## src/rtl/pifo_pkg.sv

```systemverilog
// pifo_pkg: shared types and encodings for the pifo_reg sequencing front-end
package pifo_pkg;
  typedef enum logic {IDLE, SETTLE} state_t;
  localparam int RANK_W = 16;
  localparam int META_W = 12;
  localparam logic DROP_REJECT = 1'b0;
  localparam logic DROP_EVICT = 1'b1;
endpackage

```

## src/rtl/pifo_reg_ctrl_if.sv

```systemverilog
// pifo_reg_ctrl_if: enqueue/dequeue/drop streams plus the pifo_reg pin bundle
interface pifo_reg_ctrl_if #(
  parameter int L2_REG_WIDTH = 4,
  parameter int RANK_WIDTH = pifo_pkg::RANK_W,
  parameter int META_WIDTH = pifo_pkg::META_W
);
  logic enq0_valid, enq0_ready, enq1_valid, enq1_ready;
  logic deq_valid, deq_ready, drop_valid, drop_evicted;
  logic pf_insert, pf_remove, pf_valid_out;
  logic [RANK_WIDTH-1:0] enq0_rank, enq1_rank, deq_rank, drop_rank, pf_rank_in, pf_rank_out, pf_max_rank;
  logic [META_WIDTH-1:0] enq0_meta, enq1_meta, deq_meta, drop_meta, pf_meta_in, pf_meta_out, pf_max_meta;
  logic [31:0] drop_count;
  logic [L2_REG_WIDTH:0] pf_num_entries;
  modport slave (
    input enq0_valid, enq0_rank, enq0_meta, enq1_valid, enq1_rank, enq1_meta, deq_ready,
          pf_valid_out, pf_rank_out, pf_meta_out, pf_max_rank, pf_max_meta, pf_num_entries,
    output enq0_ready, enq1_ready, deq_valid, deq_rank, deq_meta, drop_valid, drop_evicted,
           drop_rank, drop_meta, drop_count, pf_insert, pf_rank_in, pf_meta_in, pf_remove
  );
  modport master (
    output enq0_valid, enq0_rank, enq0_meta, enq1_valid, enq1_rank, enq1_meta, deq_ready,
           pf_valid_out, pf_rank_out, pf_meta_out, pf_max_rank, pf_max_meta, pf_num_entries,
    input enq0_ready, enq1_ready, deq_valid, deq_rank, deq_meta, drop_valid, drop_evicted,
          drop_rank, drop_meta, drop_count, pf_insert, pf_rank_in, pf_meta_in, pf_remove
  );
endinterface

```

## src/rtl/pifo_reg_ctrl_rr_arb2.sv

```systemverilog
// rr_arb2: two-requester round-robin arbiter, pointer moves only on an accepted grant
module rr_arb2 (
  input  logic       clk,
  input  logic       rst_n,
  input  logic [1:0] req,
  input  logic       en,
  output logic [1:0] gnt
);
  logic last;
  always_comb begin
    gnt[0] = req[0] & (~req[1] | last);
    gnt[1] = req[1] & ~gnt[0];
  end
  always_ff @(posedge clk or negedge rst_n)
    if (!rst_n) last <= 1'b1;
    else if (en) last <= gnt[1];
endmodule

```

## src/rtl/pifo_reg_ctrl.sv

```systemverilog
// pifo_reg_ctrl: arbitrates enqueues/dequeues onto one pifo_reg and enforces its settle time
module pifo_reg_ctrl import pifo_pkg::*; #(
  parameter int L2_REG_WIDTH = 4,
  parameter int RANK_WIDTH = RANK_W,
  parameter int META_WIDTH = META_W,
  parameter int SETTLE_CYCLES = 2
) (
  input logic clk,
  input logic rst_n,
  pifo_reg_ctrl_if.slave bus
);
  localparam int CW = $clog2(SETTLE_CYCLES);
  localparam logic [L2_REG_WIDTH:0] CAP = (L2_REG_WIDTH+1)'(2**L2_REG_WIDTH);
  state_t state, state_nx;
  logic [CW-1:0] cnt, cnt_nx;
  logic [1:0] gnt;
  logic last_enq_op, idle, has_entry, enq_req, deq_fire, do_rem, do_ins, issue, full, evict;
  logic [RANK_WIDTH-1:0] ins_rank;
  logic [META_WIDTH-1:0] ins_meta;
  rr_arb2 u_arb (
    .clk(clk),
    .rst_n(rst_n),
    .req({bus.enq1_valid, bus.enq0_valid}),
    .en(do_ins),
    .gnt(gnt)
  );
  always_comb begin
    idle = state == IDLE;
    has_entry = bus.pf_valid_out & (bus.pf_num_entries != '0);
    enq_req = bus.enq0_valid | bus.enq1_valid;
    deq_fire = idle & has_entry & bus.deq_ready;
    do_rem = deq_fire & (~enq_req | last_enq_op);
    do_ins = idle & enq_req & ~do_rem;
    issue = do_ins | do_rem;
    ins_rank = gnt[1] ? bus.enq1_rank : bus.enq0_rank;
    ins_meta = gnt[1] ? bus.enq1_meta : bus.enq0_meta;
    full = bus.pf_num_entries == CAP;
    evict = ins_rank < bus.pf_max_rank;
    state_nx = issue ? SETTLE : (state == SETTLE && cnt == '0) ? IDLE : state;
    cnt_nx = issue ? CW'(SETTLE_CYCLES-1) : (state == SETTLE && cnt != '0) ? cnt - 1'b1 : cnt;
  end
  assign bus.deq_valid = idle & has_entry;
  assign bus.deq_rank = bus.deq_valid ? bus.pf_rank_out : '0;
  assign bus.deq_meta = bus.deq_valid ? bus.pf_meta_out : '0;
  assign bus.enq0_ready = do_ins & gnt[0];
  assign bus.enq1_ready = do_ins & gnt[1];
  assign bus.pf_insert = do_ins;
  assign bus.pf_remove = do_rem;
  assign bus.pf_rank_in = do_ins ? ins_rank : '0;
  assign bus.pf_meta_in = do_ins ? ins_meta : '0;
  always_ff @(posedge clk or negedge rst_n)
    if (!rst_n) begin
      state <= SETTLE;
      cnt <= CW'(SETTLE_CYCLES-1);
    end else begin
      state <= state_nx;
      cnt <= cnt_nx;
    end
  always_ff @(posedge clk or negedge rst_n)
    if (!rst_n) begin
      last_enq_op <= 1'b1;
      bus.drop_valid <= 1'b0;
      bus.drop_evicted <= DROP_REJECT;
      bus.drop_rank <= '0;
      bus.drop_meta <= '0;
      bus.drop_count <= '0;
    end else begin
      if (issue) last_enq_op <= do_ins;
      bus.drop_valid <= do_ins & full;
      if (do_ins && full) begin
        bus.drop_evicted <= evict ? DROP_EVICT : DROP_REJECT;
        bus.drop_rank <= evict ? bus.pf_max_rank : ins_rank;
        bus.drop_meta <= evict ? bus.pf_max_meta : ins_meta;
        if (bus.drop_count != '1) bus.drop_count <= bus.drop_count + 32'd1;
      end
    end
endmodule

```

## src/flat_wrapper.sv

```systemverilog
// flat-port wrapper written by rule: the top's interface ports become plain ports
module pifo_reg_ctrl_flat import pifo_pkg::*;
#(
  parameter int L2_REG_WIDTH = 4,
  parameter int RANK_WIDTH = RANK_W,
  parameter int META_WIDTH = META_W,
  parameter int SETTLE_CYCLES = 2
)
  (clk, rst_n, bus_enq0_valid, bus_enq0_rank, bus_enq0_meta, bus_enq1_valid, bus_enq1_rank, bus_enq1_meta, bus_deq_ready, bus_pf_valid_out, bus_pf_rank_out, bus_pf_meta_out, bus_pf_max_rank, bus_pf_max_meta, bus_pf_num_entries, bus_enq0_ready, bus_enq1_ready, bus_deq_valid, bus_deq_rank, bus_deq_meta, bus_drop_valid, bus_drop_evicted, bus_drop_rank, bus_drop_meta, bus_drop_count, bus_pf_insert, bus_pf_rank_in, bus_pf_meta_in, bus_pf_remove);
  pifo_reg_ctrl_if #(.L2_REG_WIDTH(L2_REG_WIDTH), .RANK_WIDTH(RANK_WIDTH), .META_WIDTH(META_WIDTH)) bus_i ();
  input logic clk;
  input logic rst_n;
  input wire logic [$bits(bus_i.enq0_valid)-1:0] bus_enq0_valid;
  input wire logic [$bits(bus_i.enq0_rank)-1:0] bus_enq0_rank;
  input wire logic [$bits(bus_i.enq0_meta)-1:0] bus_enq0_meta;
  input wire logic [$bits(bus_i.enq1_valid)-1:0] bus_enq1_valid;
  input wire logic [$bits(bus_i.enq1_rank)-1:0] bus_enq1_rank;
  input wire logic [$bits(bus_i.enq1_meta)-1:0] bus_enq1_meta;
  input wire logic [$bits(bus_i.deq_ready)-1:0] bus_deq_ready;
  input wire logic [$bits(bus_i.pf_valid_out)-1:0] bus_pf_valid_out;
  input wire logic [$bits(bus_i.pf_rank_out)-1:0] bus_pf_rank_out;
  input wire logic [$bits(bus_i.pf_meta_out)-1:0] bus_pf_meta_out;
  input wire logic [$bits(bus_i.pf_max_rank)-1:0] bus_pf_max_rank;
  input wire logic [$bits(bus_i.pf_max_meta)-1:0] bus_pf_max_meta;
  input wire logic [$bits(bus_i.pf_num_entries)-1:0] bus_pf_num_entries;
  output wire logic [$bits(bus_i.enq0_ready)-1:0] bus_enq0_ready;
  output wire logic [$bits(bus_i.enq1_ready)-1:0] bus_enq1_ready;
  output wire logic [$bits(bus_i.deq_valid)-1:0] bus_deq_valid;
  output wire logic [$bits(bus_i.deq_rank)-1:0] bus_deq_rank;
  output wire logic [$bits(bus_i.deq_meta)-1:0] bus_deq_meta;
  output wire logic [$bits(bus_i.drop_valid)-1:0] bus_drop_valid;
  output wire logic [$bits(bus_i.drop_evicted)-1:0] bus_drop_evicted;
  output wire logic [$bits(bus_i.drop_rank)-1:0] bus_drop_rank;
  output wire logic [$bits(bus_i.drop_meta)-1:0] bus_drop_meta;
  output wire logic [$bits(bus_i.drop_count)-1:0] bus_drop_count;
  output wire logic [$bits(bus_i.pf_insert)-1:0] bus_pf_insert;
  output wire logic [$bits(bus_i.pf_rank_in)-1:0] bus_pf_rank_in;
  output wire logic [$bits(bus_i.pf_meta_in)-1:0] bus_pf_meta_in;
  output wire logic [$bits(bus_i.pf_remove)-1:0] bus_pf_remove;
  assign bus_i.enq0_valid = bus_enq0_valid;
  assign bus_i.enq0_rank = bus_enq0_rank;
  assign bus_i.enq0_meta = bus_enq0_meta;
  assign bus_i.enq1_valid = bus_enq1_valid;
  assign bus_i.enq1_rank = bus_enq1_rank;
  assign bus_i.enq1_meta = bus_enq1_meta;
  assign bus_i.deq_ready = bus_deq_ready;
  assign bus_i.pf_valid_out = bus_pf_valid_out;
  assign bus_i.pf_rank_out = bus_pf_rank_out;
  assign bus_i.pf_meta_out = bus_pf_meta_out;
  assign bus_i.pf_max_rank = bus_pf_max_rank;
  assign bus_i.pf_max_meta = bus_pf_max_meta;
  assign bus_i.pf_num_entries = bus_pf_num_entries;
  assign bus_enq0_ready = bus_i.enq0_ready;
  assign bus_enq1_ready = bus_i.enq1_ready;
  assign bus_deq_valid = bus_i.deq_valid;
  assign bus_deq_rank = bus_i.deq_rank;
  assign bus_deq_meta = bus_i.deq_meta;
  assign bus_drop_valid = bus_i.drop_valid;
  assign bus_drop_evicted = bus_i.drop_evicted;
  assign bus_drop_rank = bus_i.drop_rank;
  assign bus_drop_meta = bus_i.drop_meta;
  assign bus_drop_count = bus_i.drop_count;
  assign bus_pf_insert = bus_i.pf_insert;
  assign bus_pf_rank_in = bus_i.pf_rank_in;
  assign bus_pf_meta_in = bus_i.pf_meta_in;
  assign bus_pf_remove = bus_i.pf_remove;
  pifo_reg_ctrl #(.L2_REG_WIDTH(L2_REG_WIDTH), .RANK_WIDTH(RANK_WIDTH), .META_WIDTH(META_WIDTH), .SETTLE_CYCLES(SETTLE_CYCLES)) u_core (.clk(clk), .rst_n(rst_n), .bus(bus_i));
endmodule
```

## config.mk

```make
export PLATFORM = asap7
export DESIGN_NAME = pifo_reg_ctrl_flat
export DESIGN_NICKNAME = d
export VERILOG_FILES = /design/src/rtl/pifo_pkg.sv /design/src/rtl/pifo_reg_ctrl_if.sv /design/src/rtl/pifo_reg_ctrl_rr_arb2.sv /design/src/rtl/pifo_reg_ctrl.sv /design/src/flat_wrapper.sv
export SDC_FILE = /design/constraint.sdc
export NUM_CORES = 1
export LEC_CHECK = 0
export BUFFER_PORTS_ARGS = -buffer_cell BUFx2_ASAP7_75t_R
export CAP_MARGIN = 10
export CORE_MARGIN = 1
export CORE_UTILIZATION = 50
export CORNER = BC
export CTS_BUF_LIST = BUFx16f_ASAP7_75t_R
export CTS_CLUSTER_DIAMETER = 30
export DETAILED_ROUTE_END_ITERATION = 10
export GPL_TIMING_DRIVEN = 0
export PLACE_DENSITY = 0.85
export SYNTH_ARGS = -nofsm -noshare
export SYNTH_HDL_FRONTEND = slang
export SYNTH_SLANG_ARGS = --single-unit
```

## constraint.sdc

```tcl
# times in ps, capacitances in fF
create_clock -name clk -period 330 [get_ports clk]
set_input_delay 16.5 -clock clk [delete_from_list [all_inputs] [get_ports clk]]
set_output_delay 16.5 -clock clk [all_outputs]
set_load 1 [all_outputs]
```

* After elaboration in Yosys (flattened, before gate mapping)
Index checks and enable logic that the tools add are counted.
** Operators by class
- Add/subtract/negate cells :: 2
- Magnitude comparators :: 1
- Eq/ne operators :: 2
- Mux-type cells :: 13
- Bitwise logic cells :: 21
- Reductions and logical operators :: 7
** Operators by type and width (count)
- 16-bit 2-to-1 mux :: 4
- 12-bit 2-to-1 mux :: 4
- 32-bit by 1-bit adder with 32-bit output (second input constant) :: 1
- 32-bit != test (second input constant) :: 1
- 16-bit less-than comparator :: 1
- 1-bit bitwise AND :: 11
- 1-bit inverter :: 6
- 5-bit equality test (second input constant) :: 1
- 1-bit 2-to-1 mux :: 5
- 5-bit nonzero test :: 1
- 1-bit OR :: 4
- 2-bit nonzero test :: 2
- 1-bit logical AND :: 3
- 2-bit AND reduction :: 1
- 1-bit subtractor (second input constant) :: 1
** Word-level totals
- Bits in registers :: 66
- Output and inout port bits :: 123
- Word-level logic and storage cells :: 55

* Longest topological paths before layout
Gate-level depths: netlist of the first run.
- Depth in word-level cells :: 9
- Gate-level depth with buffers :: 12
- Gate-level depth less buffers :: 10

* Modules after synthesis
Synthesis of the first run repeated with hierarchy kept, for this count alone.
** Unflattened totals
- Cell total of the unflattened synthesis :: 558
- Area, all modules :: 70.421 um^2
** Modules (own cells, without submodules)
- pifo_reg_ctrl :: instances 1, cells an instance 551, area each 69.532 um^2, seq. area each 24.640 um^2
- rr_arb2 :: instances 1, cells an instance 7, area each 0.889 um^2, seq. area each 0.379 um^2

* Least setup slack after synthesis of the first run
Ideal clock, no wire load.
- Path type :: register to register
- From :: reg u_core.bus.drop_count[1] (netlist name)
- To :: reg u_core.bus.drop_count[20] (netlist name)
- Library setup time :: 15.2 ps
- Arrival :: 274.7 ps
- Data required time :: 314.8 ps
- Path slack :: 40.0 ps
- Cell stages (with the launch flop) :: 10
- Buffers on the path :: 0
- Clock period less this slack :: 290.0 ps
- Cells stage by stage :: DFFASRHQNx1 OR4x1 OR5x1 OR5x1 OAI21x1 OR2x6 OR3x2 OR3x1 OR2x2 XNOR2x1
** Between the ends
- Cells in the longest elaborated chain, start to end :: 2
** RTL lines
- parallel branches: the longest is 2 deep, another holds 32-bit by 1-bit adder with 32-bit output
Parallel ways; which one is timed is not known.
A chain may end at the register's enable or synchronous reset.

* Worst setup path after layout of the first run
- From :: reg u_core.u_arb.last
- To :: reg u_core.bus.drop_meta[10] (netlist name)
** Between the ends
- Cells in the longest elaborated chain, start to end :: 7
** RTL lines
- start, declared :: RTL line pifo_reg_ctrl_rr_arb2.sv:9 : logic last;
- start signal, assigned :: RTL line pifo_reg_ctrl_rr_arb2.sv:16 : else if (en) last <= gnt[1];
- 1-bit OR (*) :: RTL line pifo_reg_ctrl_rr_arb2.sv:11 : gnt[0] = req[0] & (~req[1] | last);
- 1-bit bitwise AND (*) :: RTL line pifo_reg_ctrl_rr_arb2.sv:11
- 1-bit inverter (*) :: RTL line pifo_reg_ctrl_rr_arb2.sv:12 : gnt[1] = req[1] & ~gnt[0];
- 1-bit bitwise AND (*) :: RTL line pifo_reg_ctrl_rr_arb2.sv:12
- 16-bit 2-to-1 mux :: RTL line pifo_reg_ctrl.sv:35 : ins_rank = gnt[1] ? bus.enq1_rank : bus.enq0_rank;
- 16-bit less-than comparator :: RTL line pifo_reg_ctrl.sv:38 : evict = ins_rank < bus.pf_max_rank;
- 12-bit 2-to-1 mux (*) :: RTL line pifo_reg_ctrl.sv:73 : bus.drop_meta <= evict ? bus.pf_max_meta : ins_meta;
Every way passes the cells marked *; elsewhere a longest branch is shown, timed or not.

==> impl_results.md, run 1 <==
- Worst-Skew Late Latency: 37 ps
- CTS sink count: 66
- YS warnings: 1
- Post-DR wirelength/cell: 2.00 µm
- Starting Density: 0.507
- Clk slew on worst S/H paths: 8 ps
- Post-synthesis cell type count: 38
- Status: completed
- Worst Path Required: 352 ps
- FMAX: 3.08 GHz
- Hold endpoint: u_core.last_enq_op
- Sequential share of the synthesized area: 0.346
- Pin count of the biggest net entering global routing: 67
- VDD IR max: 5.25 mV
- Die ar.: 196 µm²
- Syn_area_per_cell: 0.124 µm²
- Layout area overhead: 37.1%
- Synth top area share: 0.346
- Crit Path Category: flop to flop
- R2R depth: 11
- Setup Skew: 2.93 ps
- Area of the multi-input gates: 40.5 µm²
- Dominant synthesized flop cell: DFFASRHQNx1
- Grt total ovfl: 0
- Synth top area cells: DFFASRHQNx1 35%, AO21x1 11%, AND2x2 9.9%
- PwrDens: 15400 nW/µm²
- Ant diodes: 0
- Max Fanout on Critical Path: 10
- CP Launch Type: flop
- Cells after Synth: 581
- DRT iter0 DRCs: 123
- # IOs: 246
- Final Hold Viols: 0
- Post-layout net count: 1027
- GRT Util Overall: 0.124
- Crit path cell chain: BUFx3 > OAI21x1 > AO21x1 > XNOR2x2 > OR4x1 > OR4x1 > AO21x1 > BUFx6f > NAND2x2 > BUFx3 > OA211x2
- Synth Cell Area: 72.2 µm²
- CTS tree: built
- Top cell family by delay on the critical path: compound AO/OA/AOI/OAI gates
- Die W: 14.0 µm
- Fraction of layout instances using a drive strength above 1: 0.569
- First-pass GRT wire length: 3080 µm
- Die height: 14.0 µm
- Setup violations, final: 0
- R2R Path Start: u_core.u_arb.last
- Final antenna-violating net count: 0
- Adder and majority gate portion of the synthesized area: 0.00727
- Slowest cell delay on critical path: 38 ps
- WL final: 1990 µm
- Worst reg2reg setup slack: 6 ps
- Setup TNS: 0 ps
- Via density: 6.50
- Final Slew Violations: 0
- Number of port buffers: 244
- Yosys reg bits: 66
- Max_cap viols: 0
- Drt pass-1 iters: 4
- Hold Crit Class: primary input to flop
- Core Area: 142 µm²
- R2r endpoint: u_core.bus.drop_meta[10]
- Compound-Gate Fraction of Synth Area: 0.230
- Filler cells: 770
- Slew of the pin with the lowest slew margin: 251 ps
- Final Wtd Congestion: 0.609
- Min-delay src: bus_deq_ready
- Area after detailed placement: 95.4 µm²
- Sequential standard cell area: 25.0 µm²
- Post_cts resized: 0
- XOR/XNOR Fraction of Synth Area: 0.0672
- Slowest CP cell: DFFASRHQNx1
- Largest family of logic cells by synthesized area: simple AND/OR/NAND/NOR gates
- Drc violations: 0
- Tmin final: 324 ps
- CTS Buffer Depth: 2
- CTS Buf Count: 9
- Lkg Pwr: 61.4 nW
- Worst Hold Depth: 4
- CTS H-tree lvls: 3
- Synth cell count leaders: 88 x AO21x1, 82 x AND2x2, 82 x INVx1, 66 x DFFASRHQNx1, 49 x OR2x2
- Worst path bufs/invs: 3
- Slew headroom: 0.215
- CP arrival: 347 ps
- Cell Rows: 44
- Fin area: 99.0 µm²
- Simple-gate share of the synthesized area: 0.256
- Via Count: 6483
- Vias in the first global route: 6282
- Fin crit share: 0.983
- RSZ-0062 raised after global routing: false
- Most numerous cell in the Yosys netlist: AO21x1
- Crit end category: flop
- Synth area leader: DFFASRHQNx1
- CTS root buffer: BUFx16f
- DP HPWL: 1640 µm
- Asr flop ratio synth: 1.00
==> per-stage QoR <==
step           total power [mW]  cells  setup WS, ps  hold slack (ps)  utilization
2_1_floorplan             0.884    646          40.0            -9.29            -
3_3_place_gp               1.12    978          14.3             39.5        0.670
3_5_place_dp               1.12    978          12.9             40.7        0.670
4_1_cts                    1.52    995          9.95             11.5        0.694
5_1_grt                    1.57    997          1.13             12.5        0.695
6_report                   1.53    997          5.62             12.8        0.695
==> per-layer routing <==
layer	wire, µm	track usage
M5	83	0.0359
M3	918	0.242
M6	0	0
M4	348	0.0766
M2	639	0.253
M7	0	0
==> area by class of cell <==
type,instances,share of cell area
clock inverter,7,0.00471
tie,66,0.0292
sequential,66,0.253
buffer,33,0.0295
inverter,84,0.0377
tap,88,0.0259
clock buffer,9,0.0292
timing repair buffer,247,0.182
multi-input combinational,397,0.409
==> what timing repair did <==
| action | CTS | global route |
|---|---|---|
| setup buffers | 0 | 2 |
| setup endpoints to repair | 0 | 2 |
| endpoints found under the hold margin | 1 | 0 |
| hold buffers | 1 | 0 |
==> worst max-delay path by stage <==
stage               cells past startpoint                         to  slack [ps]                startpoint
finish                                 11   u_core.bus.drop_meta[10]           6         u_core.u_arb.last
global route                           11    u_core.bus.drop_meta[0]           1         u_core.u_arb.last
CTS                                    11    u_core.bus.drop_meta[1]          10         u_core.u_arb.last
detailed placement                     11    u_core.bus.drop_meta[9]          13         u_core.u_arb.last
global placement                       11    u_core.bus.drop_meta[8]          14         u_core.u_arb.last
floorplan                               9  u_core.bus.drop_count[20]          40  u_core.bus.drop_count[1]
==> worst reg2reg max path, stage by stage, from the launching register on <==
cell and delay [ps]:
DFFASRHQNx1 38, BUFx3 20, OAI21x1 27, AO21x1 31
XNOR2x2 32, OR4x1 28, OR4x1 27, AO21x1 19
BUFx6f 17, NAND2x2 22, BUFx3 24, OA211x2 24
==> cells by family (layout without fill, tap and decap cells) <==
group                    Yosys count  count (layout)
XOR/XNOR                          30              30
buffers and inverters            117             380
adder cells (fa/ha/maj)            4               4
AO/OA/AOI/OAI                    161             161
other                              1              66
flip-flops                        66              66
AND/OR/NAND/NOR                  202             202
==> placed cells by master, fill, tap and decap left out, types with 9 or more instances in the layout <==
cell,Yosys,routed
OA211x2,44,44
DFFASRHQNx1,66,66
OR4x1,10,10
XNOR2x2,26,26
OAI21x1,10,10
BUFx2,22,267
TIEHIx1,1,66
INVx1,82,83
OR3x1,13,13
AND2x2,82,82
NAND2x1,25,25
OR2x2,49,49
BUFx16f,0,9
AO21x1,88,88
==> registers in the layout, summed over array words and instances, names as in the netlist <==
name	count
u_core.bus.drop_evicted	1
u_core.bus.drop_valid	1
u_core.bus.drop_count	32
u_core.state	1
u_core.last_enq_op	1
u_core.bus.drop_rank	16
u_core.cnt	1
u_core.bus.drop_meta	12
u_core.u_arb.last	1
==> power by group <==
group / internal, mW / switching, mW / total, mW / leakage (nW)
Combinational: 0.397 / 0.328 / 0.725 / 50.7
Sequential: 0.369 / 0.0351 / 0.404 / 7.50
Clock: 0.255 / 0.143 / 0.398 / 3.23
(Power assumes the default switching activity.)
==> run 2: changes to the inputs <==
--- a/config.mk
+++ b/config.mk
@@ -10,7 +10,7 @@
 export CORE_MARGIN = 1
 export CORE_UTILIZATION = 50
 export CORNER = BC
-export CTS_BUF_LIST = BUFx16f_ASAP7_75t_R
+export CTS_BUF_LIST = BUFx8_ASAP7_75t_R
 export CTS_CLUSTER_DIAMETER = 30
 export DETAILED_ROUTE_END_ITERATION = 10
 export GPL_TIMING_DRIVEN = 0
==> run 2 against run 1 <==
Against the previous run: via count increased by 0.35%; sequential power about the same; flip-flop and latch count unchanged; register-to-register slack about the same; highest routed layer unchanged; largest power group unchanged; combinational power decreased by 1%; non-clock buffer count decreased by 2; design area decreased by 1.3%; global-route usage decreased by 0.065 points; critical path depth unchanged; die area unchanged.
==> impl_results.md, run 2 (synthesis results as in run 1) <==
- Lkg Pwr: 59.9 nW
- WL final: 1990 µm
- Sequential share of power: 0.289
- Post_cts resized: 0
- R2r endpoint: u_core.bus.drop_meta[1]
- Via density: 6.54
- Gate power share: 0.514
- Filler cells: 771
- Area of the multi-input gates: 40.5 µm²
- Sw Ratio: 0.344
- Crit end category: flop
- Biggest regs: u_core.bus.drop_count x32, u_core.bus.drop_rank x16, u_core.bus.drop_meta x12
- Layout area overhead: 35.4%
- Setup Skew: 2.92 ps
- Min-delay src: bus_pf_max_meta[8]
- CP arrival: 352 ps
- DRT iter0 DRCs: 104
- Finished Core Util: 0.686
- First-pass GRT wire length: 3070 µm
- CTS Buffer Depth: 2
- Largest Register: u_core.bus.drop_count
- Worst-Skew Late Latency: 40 ps
- Max Fanout on Critical Path: 10
- Sequential standard cell area: 25.0 µm²
- Grt total ovfl: 0
- R2R Path Start: u_core.u_arb.last
- Drc violations: 0
- Die ar.: 196 µm²
- Setup TNS: 0 ps
- CP Launch Type: flop
- Number of port buffers: 244
- Pin count of the biggest net entering global routing: 67
- FMAX: 3.08 GHz
- CTS sink count: 66
- Fraction of layout instances using a drive strength above 1: 0.568
- Final Slew Violations: 0
- CTS Buf Count: 9
- Final Wtd Congestion: 0.609
- # IOs: 246
- Slew of the pin with the lowest slew margin: 247 ps
- Worst Path Required: 356 ps
- Hold buffer count at cts: 1
- Clk slew on worst S/H paths: 13 ps
- Fin crit share: 0.985
- Final Hold Viols: 0
- PwrDens: 14300 nW/µm²
- Post-DR wirelength/cell: 2.00 µm
- Final antenna-violating net count: 0
- Core Area: 142 µm²
- Die height: 14.0 µm
- PnR Total Power: 1.40 mW
- Die W: 14.0 µm
- Via Count: 6506
- Slowest CP cell: DFFASRHQNx1
- Post-layout net count: 1025
- Starting Density: 0.507
- RSZ-0062 raised after global routing: false
- CTS root buffer: BUFx8
- Crit Path Category: flop to flop
- Hold Crit Class: primary input to flop
- Post-CTS Repair Setup Buffers: 0
- Int Power: 0.915 mW
- Vias in the first global route: 6280
- Ant diodes: 0
- VDD IR max: 3.22 mV
- Slowest cell delay on critical path: 39 ps
- Commonest cells after routing, fill and taps aside: 267 x BUFx2, 88 x AO21x1, 83 x INVx1
- Worst reg2reg setup slack: 5 ps
- Crit path cell chain: BUFx3 > OAI21x1 > AO21x1 > XNOR2x2 > OR4x1 > OR4x1 > AO21x1 > BUFx6f > NAND2x2 > BUFx3 > OA211x2
- CTS H-tree lvls: 3
- Worst Hold Depth: 3
- Max FFs per register: 32
- Status: completed
- CTS tree: built
- Setup violations, final: 0
- Max_cap viols: 0
- R2R depth: 11
- Drt pass-1 iters: 4
- Clock power share: 0.197
- GRT Util Overall: 0.123
- DP HPWL: 1640 µm
- Commonest non-fill, non-tap cell in the layout: BUFx2
- Slew headroom: 0.229
- Cell Rows: 44
- Switching pwr: 0.481 mW
- Hold endpoint: u_core.bus.drop_meta[8]
- Tmin final: 325 ps
[run 2: cell types whose count changed in the layout (fill, tap and decap cells not counted)]
cell     before  now
BUFx3         7    5
INVx2         4    2
BUFx16f       9    0
BUFx8         0   11
[run 2: cell type report]
cell class / count / share of cell area
Buffer: 33 / 0.0298
Clock buffer: 11 / 0.0197
Clock inverter: 5 / 0.00358
Inverter: 84 / 0.0382
Multi-Input combinational cell: 397 / 0.414
Sequential cell: 66 / 0.256
Tap cell: 88 / 0.0262
Tie cell: 66 / 0.0295
Timing Repair Buffer: 245 / 0.183
[run 2: power by group through the flow]
stage | Sequential [mW] | Clock, mW | Combinational (mW)
after detailed placement | 0.408 | 0 | 0.715
after CTS | 0.403 | 0.275 | 0.717
after global placement | 0.407 | 0 | 0.712
after floorplan | 0.404 | 0 | 0.480
final | 0.404 | 0.276 | 0.717
after global routing | 0.408 | 0.285 | 0.749
[run 2: through the flow]
step | std cells | instance area [µm²] | setup slack (ps) | hold WS (ps)
3_5_place_dp | 978 | 95.4 | 12.9 | 40.7
2_1_floorplan | 646 | 75.1 | 40.0 | -9.29
3_3_place_gp | 978 | 95.4 | 14.3 | 39.5
4_1_cts | 995 | 97.8 | 10.3 | 8.60
5_1_grt | 995 | 97.8 | 0.861 | 8.12
6_report | 995 | 97.8 | 4.83 | 9.15
[run 2: worst max path at each step]
stage                                         from                        end  slack, ps  cells after the start
after detailed placement         u_core.u_arb.last    u_core.bus.drop_meta[9]         13                     11
after CTS                        u_core.u_arb.last    u_core.bus.drop_meta[1]         10                     11
final                            u_core.u_arb.last    u_core.bus.drop_meta[1]          5                     11
after floorplan           u_core.bus.drop_count[1]  u_core.bus.drop_count[20]         40                      9
after global routing             u_core.u_arb.last    u_core.bus.drop_meta[0]        0.9                     11
after global placement           u_core.u_arb.last    u_core.bus.drop_meta[8]         14                     11
[run 2: critical path, delay by kind of cell, from the launching register on]
kind            cells  cell delay [ps]
compound gates      4               99
simple gates        3               74
flops               1               39
buf+inv             3               61
xor+xnor            1               30
[run 2: per-layer routing]
metal,GRT usage,share of wire,routed length [µm],vias to the layer above
M1,-,-,-,2474
M2,0.253,0.33,651,3367
M3,0.242,0.46,917,566
M4,0.0781,0.17,339,99
M5,0.0308,0.040,80,0
M6,0,0,0,0
M7,0,0,0,-
==> run 3: changes to the inputs <==
--- a/config.mk
+++ b/config.mk
@@ -7,14 +7,16 @@
 export LEC_CHECK = 0
 export BUFFER_PORTS_ARGS = -buffer_cell BUFx2_ASAP7_75t_R
 export CAP_MARGIN = 10
+export CELL_PAD_IN_SITES_DETAIL_PLACEMENT = 1
+export CELL_PAD_IN_SITES_GLOBAL_PLACEMENT = 2
 export CORE_MARGIN = 1
-export CORE_UTILIZATION = 50
+export CORE_UTILIZATION = 30
 export CORNER = BC
 export CTS_BUF_LIST = BUFx8_ASAP7_75t_R
 export CTS_CLUSTER_DIAMETER = 30
 export DETAILED_ROUTE_END_ITERATION = 10
 export GPL_TIMING_DRIVEN = 0
-export PLACE_DENSITY = 0.85
+export PLACE_DENSITY = 0.86
 export SYNTH_ARGS = -nofsm -noshare
 export SYNTH_HDL_FRONTEND = slang
 export SYNTH_SLANG_ARGS = --single-unit
==> run 3 against run 2 <==
Against the previous run: design area up 1.1%; fmax rose by 1.9%; combinational power up 0.8%; critical path type unchanged; via count shrank 1.3%; final cell count increased by 3.1%; critical endpoint is now u_core.bus.drop_meta[6]; clock power barely moved.
==> impl_results.md, run 3 (synthesis results as in run 1) <==
- Crit path cell chain: BUFx3 > BUFx2 > OA211x2 > AO21x1 > XNOR2x2 > AND5x1 > OAI21x1 > AO21x1 > BUFx6f > NAND2x2 > BUFx3 > OA211x2
- Slew of the pin with the lowest slew margin: 258 ps
- Commonest non-fill, non-tap cell in the layout: BUFx2
- Commonest cells after routing, fill and taps aside: 267 x BUFx2, 88 x AO21x1, 82 x INVx1, 82 x AND2x2
- Min-delay src: bus_pf_max_rank[2]
- CTS H-tree lvls: 3
- Worst Path Required: 359 ps
- Area after detailed placement: 96.2 µm²
- Cell Rows: 57
- Setup Skew: 3.08 ps
- Final Hold Viols: 0
- RSZ-0062 raised after global routing: false
- Top cell family by delay on the critical path: compound AO/OA/AOI/OAI gates
- Fraction of layout instances using a drive strength above 1: 0.571
- Max_cap viols: 0
- Via density: 6.26
- WL final: 2300 µm
- Number of port buffers: 244
- Final Slew Violations: 0
- PwrDens: 14200 nW/µm²
- Max Fanout on Critical Path: 10
- M2 Resource Use GR: 0.189
- Hold slack: 8.03 ps
- Int Power: 0.898 mW
- First-pass GRT wire length: 3460 µm
- Final Wtd Congestion: 0.621
- Worst path bufs/invs: 4
- Tmin final: 319 ps
- CTS Buf Count: 9
- Setup TNS: 0 ps
- R2R Path Start: u_core.u_arb.last
- Crit Path Category: flop to flop
- GRT Util Overall: 0.0907
- Starting Density: 0.304
- Layout area overhead: 36.9%
- Post_cts resized: 0
- CP arrival: 348 ps
- Biggest regs: u_core.bus.drop_count x32, u_core.bus.drop_rank x16, u_core.bus.drop_meta x12
- M3 track demand over resource: 0.168
- Ant diodes: 0
- Sw Ratio: 0.358
- Fin crit share: 0.967
- Crit end category: flop
- # IOs: 246
- Critical Path Start: u_core.u_arb.last
- FMAX: 3.13 GHz
- Core Area: 238 µm²
- Filler cells: 1652
- Gate power share: 0.516
- Die height: 17.5 µm
- Post-DR wirelength/cell: 2.24 µm
- Final antenna-violating net count: 0
- Worst-Skew Late Latency: 42 ps
- CTS Buffer Depth: 2
- Sequential share of power: 0.287
- Via Count: 6419
- Clock power share: 0.197
- CTS sink count: 66
- Vias in the first global route: 6421
- Drc violations: 0
- Grt total ovfl: 0
- DP HPWL: 1910 µm
- Status: completed
- Post-layout net count: 1030
- Hold Crit Class: primary input to flop
- M4 usage: 0.0715
- Slew headroom: 0.193
- Switching pwr: 0.502 mW
- CTS tree: built
- Slowest cell delay on critical path: 39 ps
- Max FFs per register: 32
- Setup violations, final: 0
- Fin area: 98.9 µm²
- DRT iter0 DRCs: 150
- CP Launch Type: flop
- Die W: 17.5 µm
- VDD IR max: 3.58 mV
- Gr busiest metal: M2
- Largest Register: u_core.bus.drop_count
- CTS root buffer: BUFx8
- Slowest CP cell: DFFASRHQNx1
- Drt pass-1 iters: 4
- Die ar.: 307 µm²
- Lkg Pwr: 60.6 nW
- Clk slew on worst S/H paths: 13 ps
- Pin count of the biggest net entering global routing: 67
-- run 3: power by group through the flow --
stage               Sequential (mW)  Clock, mW  Combinational, mW
floorplan                     0.404          0              0.480
global placement              0.408          0              0.723
detailed placement            0.409          0              0.724
CTS                           0.403      0.279              0.727
global route                  0.406      0.288              0.763
finish                        0.402      0.275              0.723
-- run 3: worst paths after layout --
path	to	depth (start not counted)	slack [ps]
worst min register to register	u_core.bus.drop_count[13]	1	46
min in group asynchronous	u_core.bus.drop_count[18]	1	12
worst max register to register	u_core.bus.drop_meta[6]	12	11
max in group asynchronous	u_core.state	1	203
worst min-delay path	u_core.bus.drop_rank[2]	4	8
worst max-delay path	u_core.bus.drop_meta[6]	12	11
-- run 3: stage by stage --
step	power (mW)	utilization	worst slack [ps]	instances
4_1_cts	1.41	0.414	7.84	1021
2_1_floorplan	0.884	-	40.0	646
3_3_place_gp	1.13	0.405	10.4	1004
3_5_place_dp	1.13	0.405	9.31	1004
5_1_grt	1.46	0.416	0.647	1026
6_report	1.40	0.416	10.9	1026
-- run 3: layout make-up --
class / count / area [µm²] / share of cell area
repair buffers: 250 / 18.3 / 0.185
plain buffers: 33 / 2.92 / 0.0295
flip-flops and latches: 66 / 25.0 / 0.253
clock inverters: 7 / 0.627 / 0.00634
clock buffers: 9 / 1.57 / 0.0159
inverters: 84 / 3.73 / 0.0377
tie cells: 66 / 2.89 / 0.0292
multi-input cells: 397 / 40.5 / 0.410
well taps: 114 / 3.32 / 0.0336
-- run 3: tightest hold or removal path: stages --
cell,delay [ps]
BUFx2,10
INVx1,8
NAND2x1,6
OA211x2,21
-- run 3: routing by layer --
metal | wire length, µm | part of all wire | vias to the layer above
M5 | 69 | 0.030 | 0
M6 | 0 | 0 | 0
M3 | 999 | 0.43 | 408
M1 | - | - | 2484
M4 | 359 | 0.16 | 88
M2 | 875 | 0.38 | 3439
M7 | 0 | 0 | -
-- run 3: what timing repair did --
action,4_1_cts,5_1_grt
setup buffers,0,5
hold endpoints to repair,1,0
hold buffers,1,0
setup endpoints to repair,0,1
